`config.mk`:
```
export PLATFORM = ihp-sg13g2
export DESIGN_NAME = sap_control_unit
export DESIGN_NICKNAME = d
export VERILOG_FILES = /design/src/rtl/sap_pkg.sv /design/src/rtl/sap_op_decode.sv /design/src/rtl/sap_control_unit.sv
export SDC_FILE = /design/constraint.sdc
export NUM_CORES = 1
export LEC_CHECK = 0
export BUFFER_PORTS_ARGS = -buffer_cell sg13g2_buf_4
export CAP_MARGIN = 0
export CORE_AREA = 24 24 87 90
export CTS_CLUSTER_DIAMETER = 40
export DETAILED_ROUTE_END_ITERATION = 16
export DIE_AREA = 0 0 111 114
export GPL_TIMING_DRIVEN = 0
export PLACE_DENSITY = 0.53
export SETUP_SLACK_MARGIN = 0.2
export SYNTH_ARGS = -nofsm -noshare
export SYNTH_HDL_FRONTEND = slang
export SYNTH_SLANG_ARGS = --single-unit
export TNS_END_PERCENT = 30
```
`constraint.sdc`:
```
create_clock -name clk -period 1.7 [get_ports clk]
set_input_delay 0.34 -clock clk [delete_from_list [all_inputs] [get_ports clk]]
set_output_delay 0.34 -clock clk [all_outputs]
set_load 0.01 [all_outputs]
```
`src/rtl/sap_pkg.sv`:
```
// Shared definitions for the SAP core sequencer:
// opcodes, FSM state codes, control-word bit positions.
package sap_pkg;

    localparam logic [7:0] OP_LDA = 8'h00;
    localparam logic [7:0] OP_STA = 8'h01;
    localparam logic [7:0] OP_ADD = 8'h02;
    localparam logic [7:0] OP_SUB = 8'h03;
    localparam logic [7:0] OP_JMP = 8'h08;
    localparam logic [7:0] OP_JZ  = 8'h09;
    localparam logic [7:0] OP_JC  = 8'h0A;
    localparam logic [7:0] OP_OUT = 8'h0B;
    localparam logic [7:0] OP_NOP = 8'h0E;
    localparam logic [7:0] OP_HLT = 8'h0F;

    typedef enum logic [3:0] {
        S_IDLE = 4'd0,
        S_F0   = 4'd1,
        S_F1   = 4'd2,
        S_F2   = 4'd3,
        S_DEC  = 4'd4,
        S_EX1  = 4'd5,
        S_EX2  = 4'd6,
        S_HALT = 4'd7
    } state_e;

    localparam int CW_MAR_LD   = 0;
    localparam int CW_MAR_SRC  = 1;
    localparam int CW_PC_INC   = 2;
    localparam int CW_PC_LD    = 3;
    localparam int CW_IR_LD    = 4;
    localparam int CW_RAM_WE   = 5;
    localparam int CW_A_LD     = 6;
    localparam int CW_A_SRC    = 7;
    localparam int CW_ALU_SUB  = 8;
    localparam int CW_FLAGS_LD = 9;
    localparam int CW_OUT_LD   = 10;
    localparam int CW_DONE     = 11;
    localparam int CW_W        = 12;

    typedef struct packed {
        logic mem_rd;
        logic mem_wr;
        logic lda;
        logic sub;
        logic branch;
        logic jmp;
        logic jz;
        logic jc;
        logic out;
        logic nop;
        logic halt;
        logic illegal;
    } op_class_t;

endpackage

```
`src/rtl/sap_op_decode.sv`:
```
// Opcode classifier: maps the registered IR opcode
// onto the instruction classes the sequencer branches on.
module sap_op_decode
    import sap_pkg::*;
#(
    parameter int OPW = 8
) (
    input  logic [OPW-1:0] ir_op,
    output op_class_t      opc
);

    // one class per defined opcode, everything else is illegal
    always_comb begin
        opc = '0;
        unique case (1'b1)
            (ir_op == OPW'(OP_LDA)): begin
                opc.mem_rd = 1'b1;
                opc.lda    = 1'b1;
            end
            (ir_op == OPW'(OP_STA)): opc.mem_wr = 1'b1;
            (ir_op == OPW'(OP_ADD)): opc.mem_rd = 1'b1;
            (ir_op == OPW'(OP_SUB)): begin
                opc.mem_rd = 1'b1;
                opc.sub    = 1'b1;
            end
            (ir_op == OPW'(OP_JMP)): begin
                opc.branch = 1'b1;
                opc.jmp    = 1'b1;
            end
            (ir_op == OPW'(OP_JZ)): begin
                opc.branch = 1'b1;
                opc.jz     = 1'b1;
            end
            (ir_op == OPW'(OP_JC)): begin
                opc.branch = 1'b1;
                opc.jc     = 1'b1;
            end
            (ir_op == OPW'(OP_OUT)): opc.out  = 1'b1;
            (ir_op == OPW'(OP_NOP)): opc.nop  = 1'b1;
            (ir_op == OPW'(OP_HLT)): opc.halt = 1'b1;
            default:                 opc.illegal = 1'b1;
        endcase
    end

endmodule

```
`src/rtl/sap_control_unit.sv`:
```
// SAP instruction sequencer: fetch/decode/execute FSM
// emitting one-hot datapath strobes, with run/step and sticky halt.
module sap_control_unit
    import sap_pkg::*;
#(
    parameter int OPW = 8,
    parameter int STW = 4
) (
    input  logic           clk,
    input  logic           rst,
    input  logic           run,
    input  logic           step,
    input  logic [OPW-1:0] ir_op,
    input  logic           flag_z,
    input  logic           flag_c,
    output logic           mar_ld,
    output logic           mar_src,
    output logic           pc_inc,
    output logic           pc_ld,
    output logic           ir_ld,
    output logic           ram_we,
    output logic           a_ld,
    output logic           a_src,
    output logic           alu_sub,
    output logic           flags_ld,
    output logic           out_ld,
    output logic           instr_done,
    output logic           halted,
    output logic           illegal,
    output logic [STW-1:0] state
);

    state_e          state_q, state_d;
    logic            halted_q, halted_d;
    logic            illegal_q, illegal_d;
    op_class_t       opc;
    logic [CW_W-1:0] cw;
    state_e          bnd_next;

    sap_op_decode #(.OPW(OPW)) u_dec (
        .ir_op (ir_op),
        .opc   (opc)
    );

    // where to go after the last cycle of an instruction
    always_comb begin
        bnd_next = run ? S_F0 : S_IDLE;
    end

    // next state, sticky status and strobes from current state + opcode
    always_comb begin
        state_d   = S_IDLE;
        halted_d  = halted_q;
        illegal_d = illegal_q;
        cw        = '0;
        case (state_q)
            S_IDLE: state_d = (run || step) ? S_F0 : S_IDLE;
            S_F0: begin
                cw[CW_MAR_LD] = 1'b1;
                state_d       = S_F1;
            end
            S_F1: begin
                cw[CW_PC_INC] = 1'b1;
                state_d       = S_F2;
            end
            S_F2: begin
                cw[CW_IR_LD] = 1'b1;
                state_d      = S_DEC;
            end
            S_DEC: begin
                if (opc.mem_rd || opc.mem_wr) begin
                    cw[CW_MAR_LD]  = 1'b1;
                    cw[CW_MAR_SRC] = 1'b1;
                    state_d        = S_EX1;
                end else if (opc.halt || opc.illegal) begin
                    halted_d  = 1'b1;
                    illegal_d = illegal_q | opc.illegal;
                    state_d   = S_HALT;
                end else begin
                    cw[CW_PC_LD]  = opc.jmp
                                  | (opc.jz & flag_z)
                                  | (opc.jc & flag_c);
                    cw[CW_OUT_LD] = opc.out;
                    cw[CW_DONE]   = 1'b1;
                    state_d       = bnd_next;
                end
            end
            S_EX1: begin
                if (opc.mem_wr) begin
                    cw[CW_RAM_WE] = 1'b1;
                    cw[CW_DONE]   = 1'b1;
                    state_d       = bnd_next;
                end else begin
                    state_d = S_EX2;
                end
            end
            S_EX2: begin
                cw[CW_A_LD]     = 1'b1;
                cw[CW_A_SRC]    = ~opc.lda;
                cw[CW_FLAGS_LD] = ~opc.lda;
                cw[CW_ALU_SUB]  = opc.sub;
                cw[CW_DONE]     = 1'b1;
                state_d         = bnd_next;
            end
            S_HALT: state_d = S_HALT;
            default: state_d = S_IDLE;
        endcase
    end

    // state register and sticky halt/illegal flags
    always_ff @(posedge clk) begin
        if (rst) begin
            state_q   <= S_IDLE;
            halted_q  <= 1'b0;
            illegal_q <= 1'b0;
        end else begin
            state_q   <= state_d;
            halted_q  <= halted_d;
            illegal_q <= illegal_d;
        end
    end

    assign mar_ld     = cw[CW_MAR_LD];
    assign mar_src    = cw[CW_MAR_SRC];
    assign pc_inc     = cw[CW_PC_INC];
    assign pc_ld      = cw[CW_PC_LD];
    assign ir_ld      = cw[CW_IR_LD];
    assign ram_we     = cw[CW_RAM_WE];
    assign a_ld       = cw[CW_A_LD];
    assign a_src      = cw[CW_A_SRC];
    assign alu_sub    = cw[CW_ALU_SUB];
    assign flags_ld   = cw[CW_FLAGS_LD];
    assign out_ld     = cw[CW_OUT_LD];
    assign instr_done = cw[CW_DONE];
    assign halted     = halted_q;
    assign illegal    = illegal_q;
    assign state      = STW'(state_q);

endmodule

```
`ihp-sg13g2_excerpts/config.mk`:
```
# From ihp-sg13g2/config.mk (excerpt)
# The design's config.mk overrides what is set with ?=.
export DONT_USE_CELLS += \
sg13g2_lgcp_1 \
sg13g2_sighold \
sg13g2_slgcp_1 \
sg13g2_dfrbp_2
export MIN_ROUTING_LAYER    ?= Metal2
export MAX_ROUTING_LAYER    ?= Metal5
```
`ihp-sg13g2_excerpts/tech.lef`:
```
# From ihp-sg13g2/lef/sg13g2_tech.lef (excerpt)
LAYER Metal1
  TYPE ROUTING ;
  DIRECTION HORIZONTAL ;
  PITCH 0.42 ;
  WIDTH 0.16 ;
END Metal1
LAYER Metal2
  TYPE ROUTING ;
  DIRECTION VERTICAL ;
  PITCH 0.48 ;
  WIDTH 0.20 ;
END Metal2
LAYER Metal3
  TYPE ROUTING ;
  DIRECTION HORIZONTAL ;
  PITCH 0.42 ;
  WIDTH 0.20 ;
END Metal3
LAYER Metal4
  TYPE ROUTING ;
  DIRECTION VERTICAL ;
  PITCH 0.48 ;
  WIDTH 0.20 ;
END Metal4
LAYER Metal5
  TYPE ROUTING ;
  DIRECTION HORIZONTAL ;
  PITCH 0.42 ;
  WIDTH 0.20 ;
END Metal5
# From ihp-sg13g2/lef/sg13g2_stdcell.lef (excerpt)
SITE CoreSite
  CLASS CORE ;
  SIZE 0.48 BY 3.78 ;
END CoreSite
```
`ihp-sg13g2_excerpts/setRC.tcl`:
```
# From ihp-sg13g2/setRC.tcl (excerpt)
# Resistance in kohm and capacitance in pF, per um of wire. Final timing uses extracted values instead.
set_layer_rc -layer Metal2 -resistance 2.53519E-03 -capacitance 1.69121E-04
set_layer_rc -layer Metal3 -resistance 1.54329E-03 -capacitance 1.82832E-04
set_layer_rc -layer Metal4 -resistance 6.31424E-04 -capacitance 1.66454E-04
set_layer_rc -layer Metal5 -resistance 6.84051E-04 -capacitance 8.57431E-05
set_wire_rc -signal -resistance 2.07259E-03 -capacitance 1.73072E-04
set_wire_rc -clock -resistance 2.48603E-03 -capacitance 1.44812E-04
```
`ihp-sg13g2_excerpts/cells.lib`:
```
/* Excerpt of the cell library that the flow read, with its values unchanged. Cells: for some kinds
   of gate, the type with the most total area after synthesis of the first run. It also covers part
   of the worst setup path after layout of the first run. Some of that path's arcs have their delay
   table, with only the index points near the path's slews and loads. Where several tables fit an
   arc's edges, the slowest sets its delay; tables that set no delay on this path are left out. The
   other tables are samples, cut to their first index points. Everything else is left out. */
/* ihp-sg13g2/lib/sg13g2_stdcell_typ_1p20V_25C.lib */
library (sg13g2_stdcell_typ_1p20V_25C) {
  delay_model : table_lookup;
  capacitive_load_unit (1,pf);
  leakage_power_unit : "1pW";
  time_unit : "1ns";
  voltage_unit : "1V";
  input_threshold_pct_fall : 50;
  input_threshold_pct_rise : 50;
  nom_temperature : 25;
  nom_voltage : 1.2;
  output_threshold_pct_fall : 50;
  output_threshold_pct_rise : 50;
  slew_lower_threshold_pct_fall : 20;
  slew_lower_threshold_pct_rise : 20;
  slew_upper_threshold_pct_fall : 80;
  slew_upper_threshold_pct_rise : 80;
  operating_conditions (sg13g2_stdcell_typ_1p20V_25C) {
    process : 1;
    temperature : 25;
    voltage : 1.2;
  }
  power_lut_template (POWER_7x7ds1) {
    variable_1 : input_transition_time;
    variable_2 : total_output_net_capacitance;
  }
  lu_table_template (TIMING_DELAY_7x7ds1) {
    variable_1 : input_net_transition;
    variable_2 : total_output_net_capacitance;
  }
  power_lut_template (passive_POWER_7x1ds1) {
    variable_1 : input_transition_time;
  }
  cell (sg13g2_a21o_1) {
    area : 12.7008;
    pin (X) {
      direction : "output";
      function : "((A1*A2)+B1)";
      timing () {
        related_pin : "A2";
        timing_sense : positive_unate;
        timing_type : combinational;
        when : "!B1";
        cell_rise (TIMING_DELAY_7x7ds1) {
          index_1 ("0.0186, 0.0966");
          index_2 ("0.001, 0.0234, 0.039");
          values ( \
            "0.0846909, 0.155278, 0.199183", \
            "0.117911, 0.188922, 0.232824" \
          );
        }
      }
      timing () {
        related_pin : "B1";
        timing_sense : positive_unate;
        timing_type : combinational;
        when : "(A1 * !A2)";
        cell_fall (TIMING_DELAY_7x7ds1) {
          index_1 ("0.0186, 0.0966");
          index_2 ("0.001, 0.0234, 0.039");
          values ( \
            "0.0901402, 0.154753, 0.190701", \
            "0.12255, 0.187535, 0.223801" \
          );
        }
      }
    }
    pin (A1) {
      direction : "input";
      capacitance : 0.00271758;
      rise_capacitance : 0.00270998;
      fall_capacitance : 0.00272519;
    }
    pin (A2) {
      direction : "input";
      capacitance : 0.00280734;
      rise_capacitance : 0.00285139;
      fall_capacitance : 0.00276328;
    }
    pin (B1) {
      direction : "input";
      capacitance : 0.00263163;
      rise_capacitance : 0.00269596;
      fall_capacitance : 0.00256731;
    }
  }
  cell (sg13g2_a21oi_1) {
    area : 9.072;
    cell_leakage_power : 114.477;
    pin (Y) {
      direction : "output";
      function : "!((A1*A2)+B1)";
      internal_power () {
        related_pin : "B1";
        rise_power (POWER_7x7ds1) {
          index_1 ("0.0186, 0.0966");
          index_2 ("0.001, 0.0234, 0.039");
          values ( \
            "0.00220478, 0.00264468, 0.0026041", \
            "0.00214634, 0.00240001, 0.00244723" \
          );
        }
      }
    }
    pin (A1) {
      direction : "input";
      capacitance : 0.00301392;
      rise_capacitance : 0.00298592;
      fall_capacitance : 0.00304192;
    }
    pin (A2) {
      direction : "input";
      capacitance : 0.00304949;
      rise_capacitance : 0.00309582;
      fall_capacitance : 0.00300316;
    }
    pin (B1) {
      direction : "input";
      capacitance : 0.00287829;
      rise_capacitance : 0.0029488;
      fall_capacitance : 0.00280779;
    }
  }
  cell (sg13g2_buf_4) {
    area : 14.5152;
    pin (X) {
      direction : "output";
      function : "A";
      timing () {
        related_pin : "A";
        timing_sense : positive_unate;
        timing_type : combinational;
        cell_rise (TIMING_DELAY_7x7ds1) {
          index_1 ("0.0186, 0.0966");
          index_2 ("0.001, 0.0936");
          values ( \
            "0.0708627, 0.146472", \
            "0.112562, 0.189354" \
          );
        }
        cell_fall (TIMING_DELAY_7x7ds1) {
          index_1 ("0.0186, 0.0966");
          index_2 ("0.001, 0.0936, 0.156");
          values ( \
            "0.0624446, 0.126646, 0.162059", \
            "0.0998451, 0.165055, 0.200625" \
          );
        }
      }
    }
    pin (A) {
      direction : "input";
      capacitance : 0.00370215;
      rise_capacitance : 0.0038592;
      fall_capacitance : 0.00354511;
    }
  }
  cell (sg13g2_dfrbpq_1) {
    area : 48.9888;
    cell_leakage_power : 510.516;
    pin (Q) {
      direction : "output";
      function : "IQ";
    }
    pin (CLK) {
      direction : "input";
      capacitance : 0.00276968;
      rise_capacitance : 0.00296935;
      fall_capacitance : 0.00253673;
      internal_power () {
        rise_power (passive_POWER_7x1ds1) {
          index_1 ("0.0186, 0.0966");
          values ( \
            "0.0110468, 0.0106605" \
          );
        }
      }
    }
    pin (D) {
      direction : "input";
      capacitance : 0.00141962;
      rise_capacitance : 0.00140953;
      fall_capacitance : 0.00142972;
    }
    pin (RESET_B) {
      direction : "input";
      capacitance : 0.00508666;
      rise_capacitance : 0.00509659;
      fall_capacitance : 0.00507838;
    }
    ff (IQ,IQN) {
      clear : "RESET_B'";
      clocked_on : "CLK";
      next_state : "D";
    }
  }
  cell (sg13g2_nand2b_1) {
    area : 9.072;
    cell_leakage_power : 128.618;
    pin (Y) {
      direction : "output";
      function : "!(!A_N*B)";
    }
    pin (A_N) {
      direction : "input";
      capacitance : 0.00224218;
      rise_capacitance : 0.0022721;
      fall_capacitance : 0.00221226;
    }
    pin (B) {
      direction : "input";
      capacitance : 0.00302537;
      rise_capacitance : 0.00314371;
      fall_capacitance : 0.00290704;
    }
  }
  cell (sg13g2_o21ai_1) {
    area : 9.072;
    pin (Y) {
      direction : "output";
      function : "!((A1+A2)*B1)";
      timing () {
        related_pin : "A1";
        timing_sense : negative_unate;
        timing_type : combinational;
        cell_rise (TIMING_DELAY_7x7ds1) {
          index_1 ("0.0186, 0.0966");
          index_2 ("0.001, 0.0234");
          values ( \
            "0.0668415, 0.223627", \
            "0.0953483, 0.256032" \
          );
        }
      }
    }
    pin (A1) {
      direction : "input";
      capacitance : 0.00337155;
      rise_capacitance : 0.00346418;
      fall_capacitance : 0.00327892;
    }
    pin (A2) {
      direction : "input";
      capacitance : 0.0033406;
      rise_capacitance : 0.00352754;
      fall_capacitance : 0.00315366;
    }
    pin (B1) {
      direction : "input";
      capacitance : 0.00320963;
      rise_capacitance : 0.00329962;
      fall_capacitance : 0.00311964;
    }
  }
  cell (sg13g2_or4_1) {
    area : 14.5152;
    pin (X) {
      direction : "output";
      function : "(A+B+C+D)";
      timing () {
        related_pin : "A";
        timing_sense : positive_unate;
        timing_type : combinational;
        cell_fall (TIMING_DELAY_7x7ds1) {
          index_1 ("0.0186, 0.0966");
          index_2 ("0.001, 0.0234");
          values ( \
            "0.186325, 0.273292", \
            "0.21251, 0.299456" \
          );
        }
      }
    }
    pin (A) {
      direction : "input";
      capacitance : 0.00258785;
      rise_capacitance : 0.00260102;
      fall_capacitance : 0.00257468;
    }
    pin (B) {
      direction : "input";
      capacitance : 0.00249715;
      rise_capacitance : 0.00253225;
      fall_capacitance : 0.00246206;
    }
    pin (C) {
      direction : "input";
      capacitance : 0.00246439;
      rise_capacitance : 0.00251537;
      fall_capacitance : 0.00241342;
    }
    pin (D) {
      direction : "input";
      capacitance : 0.00238229;
      rise_capacitance : 0.00248657;
      fall_capacitance : 0.00227801;
    }
  }
}
```
**Cells and area after synthesis of the first run, for the excerpt's cell types**

Cells by type:

| cell type | number | total area (um^2) |
|---|---|---|
| dfrbpq_1 | 5 | 244.9 |
| a21oi_1 | 6 | 54.4 |
| nand2b_1 | 5 | 45.4 |
| o21ai_1 | 5 | 45.4 |
| a21o_1 | 3 | 38.1 |
| buf_4 | 1 | 14.5 |
| or4_1 | 1 | 14.5 |
| types not in the excerpt (20) | 43 | 417.2 |
| all cells | 69 | 874.5 |

**Cell delays on the worst setup path of the routed design of the first run**

With extracted wires. A load is pins plus wire; the timer also models wire resistance, so a delay can differ from the table's value at that load.

- Path kind: in2out
- Arrival at the input port: 0.3400 ns

Arcs:

| cell type | pins | edge in and out | wire delay to the input (ns) | slew at the input (ns) | load capacitance (pF) | arc delay (ns) |
|---|---|---|---|---|---|---|
| buf_4 | A to X | fall to fall | 0.0001 | 0.0001 | 0.0031 | 0.0550 |
| or4_1 | A to X | fall to fall | 0.0000 | 0.0173 | 0.0048 | 0.2007 |
| buf_4 | A to X | fall to fall | 0.0000 | 0.0466 | 0.0350 | 0.0994 |
| a21o_1 | B1 to X | fall to fall | 0.0004 | 0.0407 | 0.0131 | 0.1342 |
| o21ai_1 | A1 to Y | fall to rise | 0.0001 | 0.0562 | 0.0045 | 0.1051 |
| a21o_1 | A2 to X | rise to rise | 0.0000 | 0.0818 | 0.0062 | 0.1280 |
| buf_4 | A to X | rise to rise | 0.0001 | 0.0424 | 0.0138 | 0.0940 |

- Arrival: 1.1575 ns
- Required time: 1.3600 ns
- Path slack: 0.2025 ns

==> out/metrics.csv, run 1 <==
metric;value;unit
critPathKind;input pin to output port;
clockBufferDepth;2;
cts_root_buffer;buf_2;
grt_pass1_wl;3950;um
synth.avg_cell_area;12.7;sq um
syn_inst;69;
cts_tree;done;
rows;16;
antenna_found_initial;0;
dp.cells;106;
seq_area_frac_synth;28.0;%
clk_pin_slew_worst_paths;0.04;ns
drc;0;
rsz0062_at_grt;true;
die_area;12700;sq um
clock_latency;0.14;ns
placed_cell_area;1360;sq um
ys_ff_latch;5;
gp_congestion;0.526;
antenna_cells;0;
wire_per_inst;23.1;um
final_cell_mix;buf_4, buf_1, a21oi_1;
via_per_inst;5.29;
fin_hold_ws;0.292;ns
ant_nets;0;
r2r-end;halted$_SDFFE_PP0P_;
drt-metal2-wl;1300;um
final_hold_viol_count;0;
yosys_warnings;1;
final_cells;111;
port_buffers;30;
cts.sinks;5;
min_to;illegal$_SDFFE_PP0P_;
grt_max_degree;9;
final_cell_area;1420;sq um
core;3800;sq um
leakagePower;155;nW
clock_skew;0.00307;ns
overflow;0;
numCtsBuffers;3;
pin_count;32;
end_kind;output port;
tightest_slew;0.190;ns
die_w;111;um
utilization;37.4;%
post-route-period-util;88.1;%
holdCritStartpoint;illegal$_SDFFE_PP0P_;
required;1.36;ns
final_common_cell;buf_4;
period_needed;1.50;ns
drt_iter0_markers;21;
r2r_setup_slack;0.68;ns
synth_cell_types;27;
start_util;23.0;%
maxCapViolCount;0;
dr_wl_metal4;0;um
r2r_cells;5;
finalSetupTns;0;ns
crit_arrival;1.16;ns
hold_depth;2;
cts_hold_buf;0;
syn_to_final_growth;62.4;%
fillCellCount;267;
firstDrtPassIters;2;
status;finished clean;
vias;587;
power_density;338;nW/um^2
grt_pass1_vias;623;
grt.total_usage;2.88;%
taps;0;
slew_violations;0;
wirelength;2560;um
fin_nets;126;
drv_fanout;0;
fmax;668;MHz
layout-drive-gt1-share;35.1;%
cts.htree.levels;1;
startpoint_type;input pin;
netlist_area;875;sq um
finalSetupViolCount;0;
die_h;114;um
path_max_fanout;8;
dp_hpwl;2220;um
wl_metal3;1260;um
worstHoldPathType;flop to flop;
peakVddDrop;3870;uV
rr_startpoint;state[0]$_SDFF_PP0_;
slew_headroom;92.4;%
power by group:
part / switching (W) / internal, W
Combinational: 0.0000976 / 0.000110
Sequential: 0.0000128 / 0.000192
Clock: 0.0000304 / 0.0000364
Yosys cell counts:
cell type  n  area (sq um)
a21o_1     3          38.1
a21oi_1    6          54.4
a221oi_1   1          14.5
a22oi_1    2          21.7
and2_1     4          36.3
and3_1     2          25.4
and4_1     2          29.0
buf_1      3          21.8
buf_4      1          14.5
dfrbpq_1   5           245
inv_1      3          16.3
nand2_1    1          7.26
nand2b_1   5          45.4
nand3_1    1          9.07
nand3b_1   2          25.4
nor2_1     6          43.5
nor2b_1    5          45.4
nor3_1     1          9.07
nor4_1     2          21.8
nor4_2     1          21.8
o21ai_1    5          45.4
or2_1      3          27.2
or3_1      1          12.7
or4_1      1          14.5
tiehi      1          7.26
tielo      1          7.26
xnor2_1    1          14.5
final cells by class:
class | instances | area (sq um) | share of cell area [%]
clock buffer | 3 | 27.2 | 1.92
multi-input combinational | 55 | 581 | 40.9
clock inverter | 1 | 5.44 | 0.383
inverter | 3 | 16.3 | 1.15
buffer | 4 | 36.3 | 2.55
tie | 6 | 43.5 | 3.07
timing repair buffer | 34 | 466 | 32.8
sequential | 5 | 245 | 17.2
cell families after synthesis:
kind of cell,share of synthesized area [%]
and+or+nand+nor,42.7
xor gates and xnor gates,1.66
AOI/OAI and AO/OA,19.9
other,1.66
DFF,28.0
buffers and inverters,6.02
registers in the layout (all words and copies together), names as in the netlist:
name     count
halted       1
state        3
illegal      1
per-layer routing:
metal   vias to the layer above  GRT usage (%)  share of wire [%]
Metal5                        -              0                  0
Metal4                        0              0                  0
Metal3                        0           4.92                 49
Metal2                      265           6.86                 51
Metal1                      322              -                  -
how the worst max path moves through the flow:
stage | from | to | slack (ns) | cells after the start
5_1_grt | ir_op[4] | instr_done | 0.15 | 7
2_1_floorplan | ir_op[4] | instr_done | 0.39 | 4
4_1_cts | ir_op[4] | out_ld | 0.18 | 6
6_report | ir_op[4] | instr_done | 0.20 | 7
3_5_place_dp | ir_op[4] | out_ld | 0.19 | 6
3_3_place_gp | ir_op[4] | out_ld | 0.20 | 6
per-stage QoR:
| step | power (W) | setup WS [ns] |
|---|---|---|
| after floorplan | 0.000307 | 0.395 |
| after global placement | 0.000408 | 0.199 |
| after detailed placement | 0.000414 | 0.185 |
| after CTS | 0.000485 | 0.181 |
| after global routing | 0.000514 | 0.149 |
| final | 0.000480 | 0.202 |
critical path, cell delays in order:
cell     delay (ns)
buf_4          0.06
or4_1          0.20
buf_4          0.10
a21o_1         0.13
o21ai_1        0.11
a21o_1         0.13
buf_4          0.09
what timing repair did:
| item | CTS | global route |
|---|---|---|
| setup buffers | 0 | 1 |
| pin swaps | 0 | 1 |
| gates cloned | 0 | 0 |
| endpoints found under the setup margin | 3 | 6 |
| gates resized for setup | 1 | 3 |
Power figures use the tool's default switching activity.
==> run 2, diff against run 1 <==
--- a/config.mk
+++ b/config.mk
@@ -12,9 +12,10 @@
 export DETAILED_ROUTE_END_ITERATION = 16
 export DIE_AREA = 0 0 111 114
 export GPL_TIMING_DRIVEN = 0
-export PLACE_DENSITY = 0.53
+export PLACE_DENSITY = 0.55
 export SETUP_SLACK_MARGIN = 0.2
 export SYNTH_ARGS = -nofsm -noshare
 export SYNTH_HDL_FRONTEND = slang
+export SYNTH_HIERARCHICAL = 1
 export SYNTH_SLANG_ARGS = --single-unit
 export TNS_END_PERCENT = 30
==> run 2 against run 1 <==
Die area stayed put. Sequential power hardly changed. Utilization is 3.4 points higher. Synthesized area is 5.0% higher. Total power is 10% higher. Sequential share of layout area is 1.4 points lower. Synthesized cell count is 12% higher. Non-clock buffer count is 7 higher. Fmax is 7.9% lower. Via count is 10% higher. Hold slack worse by 0.0050 ns. Critical endpoint unchanged.
==> out/metrics.csv, run 2 <==
metric;value;unit
clock_latency;0.14;ns
grt_pass1_wl;4140;um
final_cell_mix;buf_4, buf_1, nor3_1;
seqPwrFrac;39.2;%
end_kind;output port;
grt.total_usage;2.95;%
overflow;0;
netlist_area;918;sq um
period_needed;1.63;ns
tightest_slew;0.234;ns
finalSetupViolCount;0;
antenna_found_initial;0;
post-place-ws;-0.0359;ns
yosys_warnings;4;
p_int;0.000377;W
gp_congestion;0.514;
power_switching;0.000152;W
final_cell_area;1550;sq um
combPwrFrac;48.6;%
clk_pin_slew_worst_paths;0.04;ns
rows;16;
syn_to_final_growth;68.8;%
clockPowerShare;12.2;%
power_switching_share;28.7;%
cts_root_buffer;buf_2;
cts.sinks;5;
worstPathCellList;buf_8 > or4_1 > buf_8 > nor3_2 > nor2b_2 > nand3_1 > nand3_1 > buf_4;
firstDrtPassIters;4;
power_density;342;nW/um^2
die_h;114;um
die_area;12700;sq um
fmax;615;MHz
crit_family;simple AND/OR/NAND/NOR gates;
rr_startpoint;state[2]$_SDFF_PP0_;
taps;0;
crit_arrival;1.29;ns
maxCapViolCount;0;
required;1.36;ns
cp_num_buf_inv;3;
fin_nets;141;
largest_reg_flops;3;
dp_hpwl;2280;um
fin_hold_ws;0.287;ns
placed_cell_area;1410;sq um
worstHoldPathType;flop to flop;
final.setup.worst_slack;0.0747;ns
rsz0062_at_grt;true;
layout-drive-gt1-share;35.7;%
cp-startpoint;ir_op[6];
slew_headroom;90.7;%
pin_count;32;
leakagePower;152;nW
grt_max_degree;9;
synth.avg_cell_area;11.9;sq um
cts.htree.levels;1;
wire_per_inst;21.0;um
status;finished clean;
clock_skew;0.00263;ns
path_max_fanout;6;
startpoint_type;input pin;
start_util;24.1;%
antenna_cells;0;
drt_iter0_markers;39;
cts_tree;done;
grt_pass1_vias;657;
core;3800;sq um
via_per_inst;5.14;
vias;648;
wirelength;2650;um
crit_slowest_cell;or4_1;
syn_inst;77;
final_hold_viol_count;0;
max_stage_delay;0.24;ns
final_common_cell;buf_4;
clockBufferDepth;2;
drv_fanout;0;
holdCritStartpoint;illegal$_SDFFE_PP0P_;
post-route-period-util;95.6;%
finalPower;0.000530;W
critPathKind;input pin to output port;
multi_input_area;613;sq um
drc;0;
peakVddDrop;4560;uV
ant_nets;0;
die_w;111;um
numCtsBuffers;3;
fillCellCount;249;
register_area;245;sq um
port_buffers;30;
slew_violations;0;
run 2: worst register-to-register path: cells and delay by family (launching register included):
kind | cells | stage delay (ns)
and+or+nand+nor | 3 | 0.49
buffers and inverters | 1 | 0.16
DFF | 1 | 0.20
AOI/OAI and AO/OA | 1 | 0.09
run 2: per-layer routing:
| layer | vias to the layer above | GRT usage [%] | wire, um |
|---|---|---|---|
| Metal5 | - | 0 | 0 |
| Metal4 | 0 | 0 | 7 |
| Metal1 | 356 | - | - |
| Metal2 | 290 | 8.37 | 1620 |
| Metal3 | 2 | 4.04 | 1020 |
run 2: area by class of cell:
type | instances | share of cell area (%)
multi-input combinational | 61 | 39.6
inverter | 5 | 1.76
clock inverter | 1 | 0.351
timing repair buffer | 41 | 34.5
buffer | 4 | 3.40
tie | 6 | 2.81
sequential | 5 | 15.8
clock buffer | 3 | 1.76
run 2: repair_timing:
action                                  in CTS  in global routing
gates cloned                                 0                  0
gates resized for setup                      6                  1
setup buffers                                6                  2
pin swaps                                    4                  2
endpoints found under the setup margin       6                  8
hold buffers                                 0                  0
run 2: worst paths after layout:
| check | endpoint | slack, ns | cells past startpoint |
|---|---|---|---|
| worst min-delay path | illegal$_SDFFE_PP0P_ | 0.29 | 2 |
| worst min register to register | illegal$_SDFFE_PP0P_ | 0.29 | 2 |
| worst max register to register | halted$_SDFFE_PP0P_ | 0.65 | 5 |
| worst max-delay path | instr_done | 0.07 | 8 |
run 2: metrics by stage:
| step | utilization [%] | cells | setup TNS [ns] |
|---|---|---|---|
| 2_1_floorplan | - | 81 | 0 |
| 3_3_place_gp | 36.5 | 111 | -0.0706 |
| 3_5_place_dp | 37.1 | 114 | -0.0528 |
| 4_1_cts | 40.1 | 124 | 0 |
| 5_1_grt | 40.7 | 126 | 0 |
| 6_report | 40.7 | 126 | 0 |
run 2: power groups by stage:
stage | Combinational [W] | Clock (W) | Sequential, W
final | 0.000257 | 0.0000648 | 0.000208
after global routing | 0.000284 | 0.0000749 | 0.000210
after CTS | 0.000260 | 0.0000668 | 0.000208
after detailed placement | 0.000253 | 0 | 0.000209
after global placement | 0.000231 | 0 | 0.000222
after floorplan | 0.000121 | 0 | 0.000223
==> run 3, diff against run 2 <==
--- a/config.mk
+++ b/config.mk
@@ -12,7 +12,7 @@
 export DETAILED_ROUTE_END_ITERATION = 16
 export DIE_AREA = 0 0 111 114
 export GPL_TIMING_DRIVEN = 0
-export PLACE_DENSITY = 0.55
+export PLACE_DENSITY = 0.49
 export SETUP_SLACK_MARGIN = 0.2
 export SYNTH_ARGS = -nofsm -noshare
 export SYNTH_HDL_FRONTEND = slang
==> run 3 against run 2 <==
Total power rose by 1.5%. Cell area rose by 4.6%. Flip-flop and latch count unchanged. Critical path depth is 2 higher. Register-to-register slack is essentially flat. Hold slack worse by 0.0024 ns. Die area is the same. Via count down 1.5%. Clock-buffer cell count is the same. Largest cell class is now buffers.
==> out/metrics.csv, run 3 (synthesis gave the netlist of run 2 again) <==
metric;value;unit
start_util;24.1;%
clock_latency;0.14;ns
crit_slowest_cell;or4_1;
holdCritStartpoint;illegal$_SDFFE_PP0P_;
drc;0;
numCtsBuffers;3;
dp_hpwl;2190;um
end_kind;output port;
overflow;0;
wire_per_inst;20.4;um
largest_reg_flops;3;
clk_pin_slew_worst_paths;0.04;ns
crit_top_cell;buf_8;
rr_startpoint;state[0]$_SDFF_PP0_;
cp-startpoint;ir_op[5];
slew_violations;0;
cts_hold_buf;0;
final.setup.worst_slack;0.0631;ns
cts.htree.levels;1;
period_needed;1.64;ns
final_common_cell;buf_4;
leakagePower;145;nW
power_switching;0.000155;W
worstPathCellList;buf_8 > or4_1 > buf_8 > buf_1 > a21o_1 > nor2_2 > nand2_2 > buf_2 > nor2_2 > buf_8;
final_hold_viol_count;0;
tightest_slew;0.214;ns
fmax;611;MHz
startpoint_type;input pin;
p_int;0.000383;W
pin_count;32;
grt_pass1_vias;631;
grt_pass1_wl;4010;um
layout-drive-gt1-share;36.4;%
port_buffers;30;
die_area;12700;sq um
grt.total_usage;2.93;%
grt.metal4_usage;0;%
post-route-period-util;96.3;%
clockBufferDepth;2;
critPathKind;input pin to output port;
via_per_inst;4.83;
grt_max_degree;9;
power_switching_share;28.8;%
cts_root_buffer;buf_2;
fin_hold_ws;0.284;ns
combPwrFrac;49.2;%
antenna_cells;0;
seqPwrFrac;38.3;%
core;3800;sq um
wirelength;2690;um
required;1.36;ns
power_density;332;nW/um^2
use_metal2;7.71;%
drv_fanout;0;
cts.sinks;5;
die_w;111;um
finalSetupViolCount;0;
final_cell_mix;buf_4, buf_1, nor3_1;
grt_util_metal3;4.46;%
status;finished clean;
clockPowerShare;12.5;%
cts_tree;done;
slew_headroom;91.5;%
peakVddDrop;3260;uV
antenna_found_initial;0;
worstHoldPathType;flop to flop;
vias;638;
ant_nets;0;
path_max_fanout;7;
r2r_setup_slack;0.64;ns
crit_arrival;1.30;ns
max_stage_delay;0.23;ns
gp_congestion;0.511;
firstDrtPassIters;4;
rows;16;
cp_num_buf_inv;5;
taps;0;
maxCapViolCount;0;
die_h;114;um
fin_nets;147;
post-place-ws;-0.0414;ns
grt_busiest_layer;Metal2;
rsz0062_at_grt;true;
syn_to_final_growth;76.5;%
drt_iter0_markers;31;
crit_family;simple AND/OR/NAND/NOR gates;
clock_skew;0.00154;ns
-- run 3: changes by cell type in the layout (fill, tap and decap cells not counted), sizes merged --
cell,previous run,this run
buf,48,54
-- run 3: what timing repair did --
item                       in CTS  in global routing
pin swaps                       4                  5
setup buffers                   5                  9
resized for setup               6                  6
setup endpoints to repair       6                  7
-- run 3: area by class of cell --
class,count,area (sq um)
Buffer,4,52.6
Clock buffer,3,27.2
Clock inverter,1,5.44
Fill cell,258,2180
Inverter,5,27.2
Multi-Input combinational cell,61,621
Sequential cell,5,245
Tie cell,6,43.5
Timing Repair Buffer,47,599
-- run 3: final timing paths --
kind / end / cells after the start
min reg2reg: illegal$_SDFFE_PP0P_ / 2
max: pc_ld / 10
min: illegal$_SDFFE_PP0P_ / 2
max reg2reg: halted$_SDFFE_PP0P_ / 6
-- run 3: metal layers --
layer | vias up | routed length, um
Metal1 | 366 | -
Metal2 | 272 | 1580
Metal3 | 0 | 1110
Metal4 | 0 | 0
Metal5 | - | 0
-- run 3: power groups by stage --
stage	combinational (W)	sequential [W]	clock, W
2_1_floorplan	0.000121	0.000223	0
3_3_place_gp	0.000232	0.000224	0
3_5_place_dp	0.000254	0.000208	0
4_1_cts	0.000261	0.000206	0.0000716
5_1_grt	0.000294	0.000208	0.0000795
6_report	0.000265	0.000206	0.0000674
-- run 3: tightest hold or removal path, stage by stage (launching register included) --
cell      delay [ns]
dfrbpq_1        0.18
a21oi_1         0.04
nor2_1          0.03
-- run 3: per-stage QoR --
step	std cells	TNS [ns]	util, %	power, W	area [sq um]
finish	132	0	42.6	0.000538	1620
global route	132	-0.00320	42.6	0.000581	1620
CTS	123	0	39.9	0.000539	1520
detailed placement	114	-0.0631	37.1	0.000463	1410
global placement	111	-0.0948	36.5	0.000456	1390
floorplan	81	0	-	0.000344	954
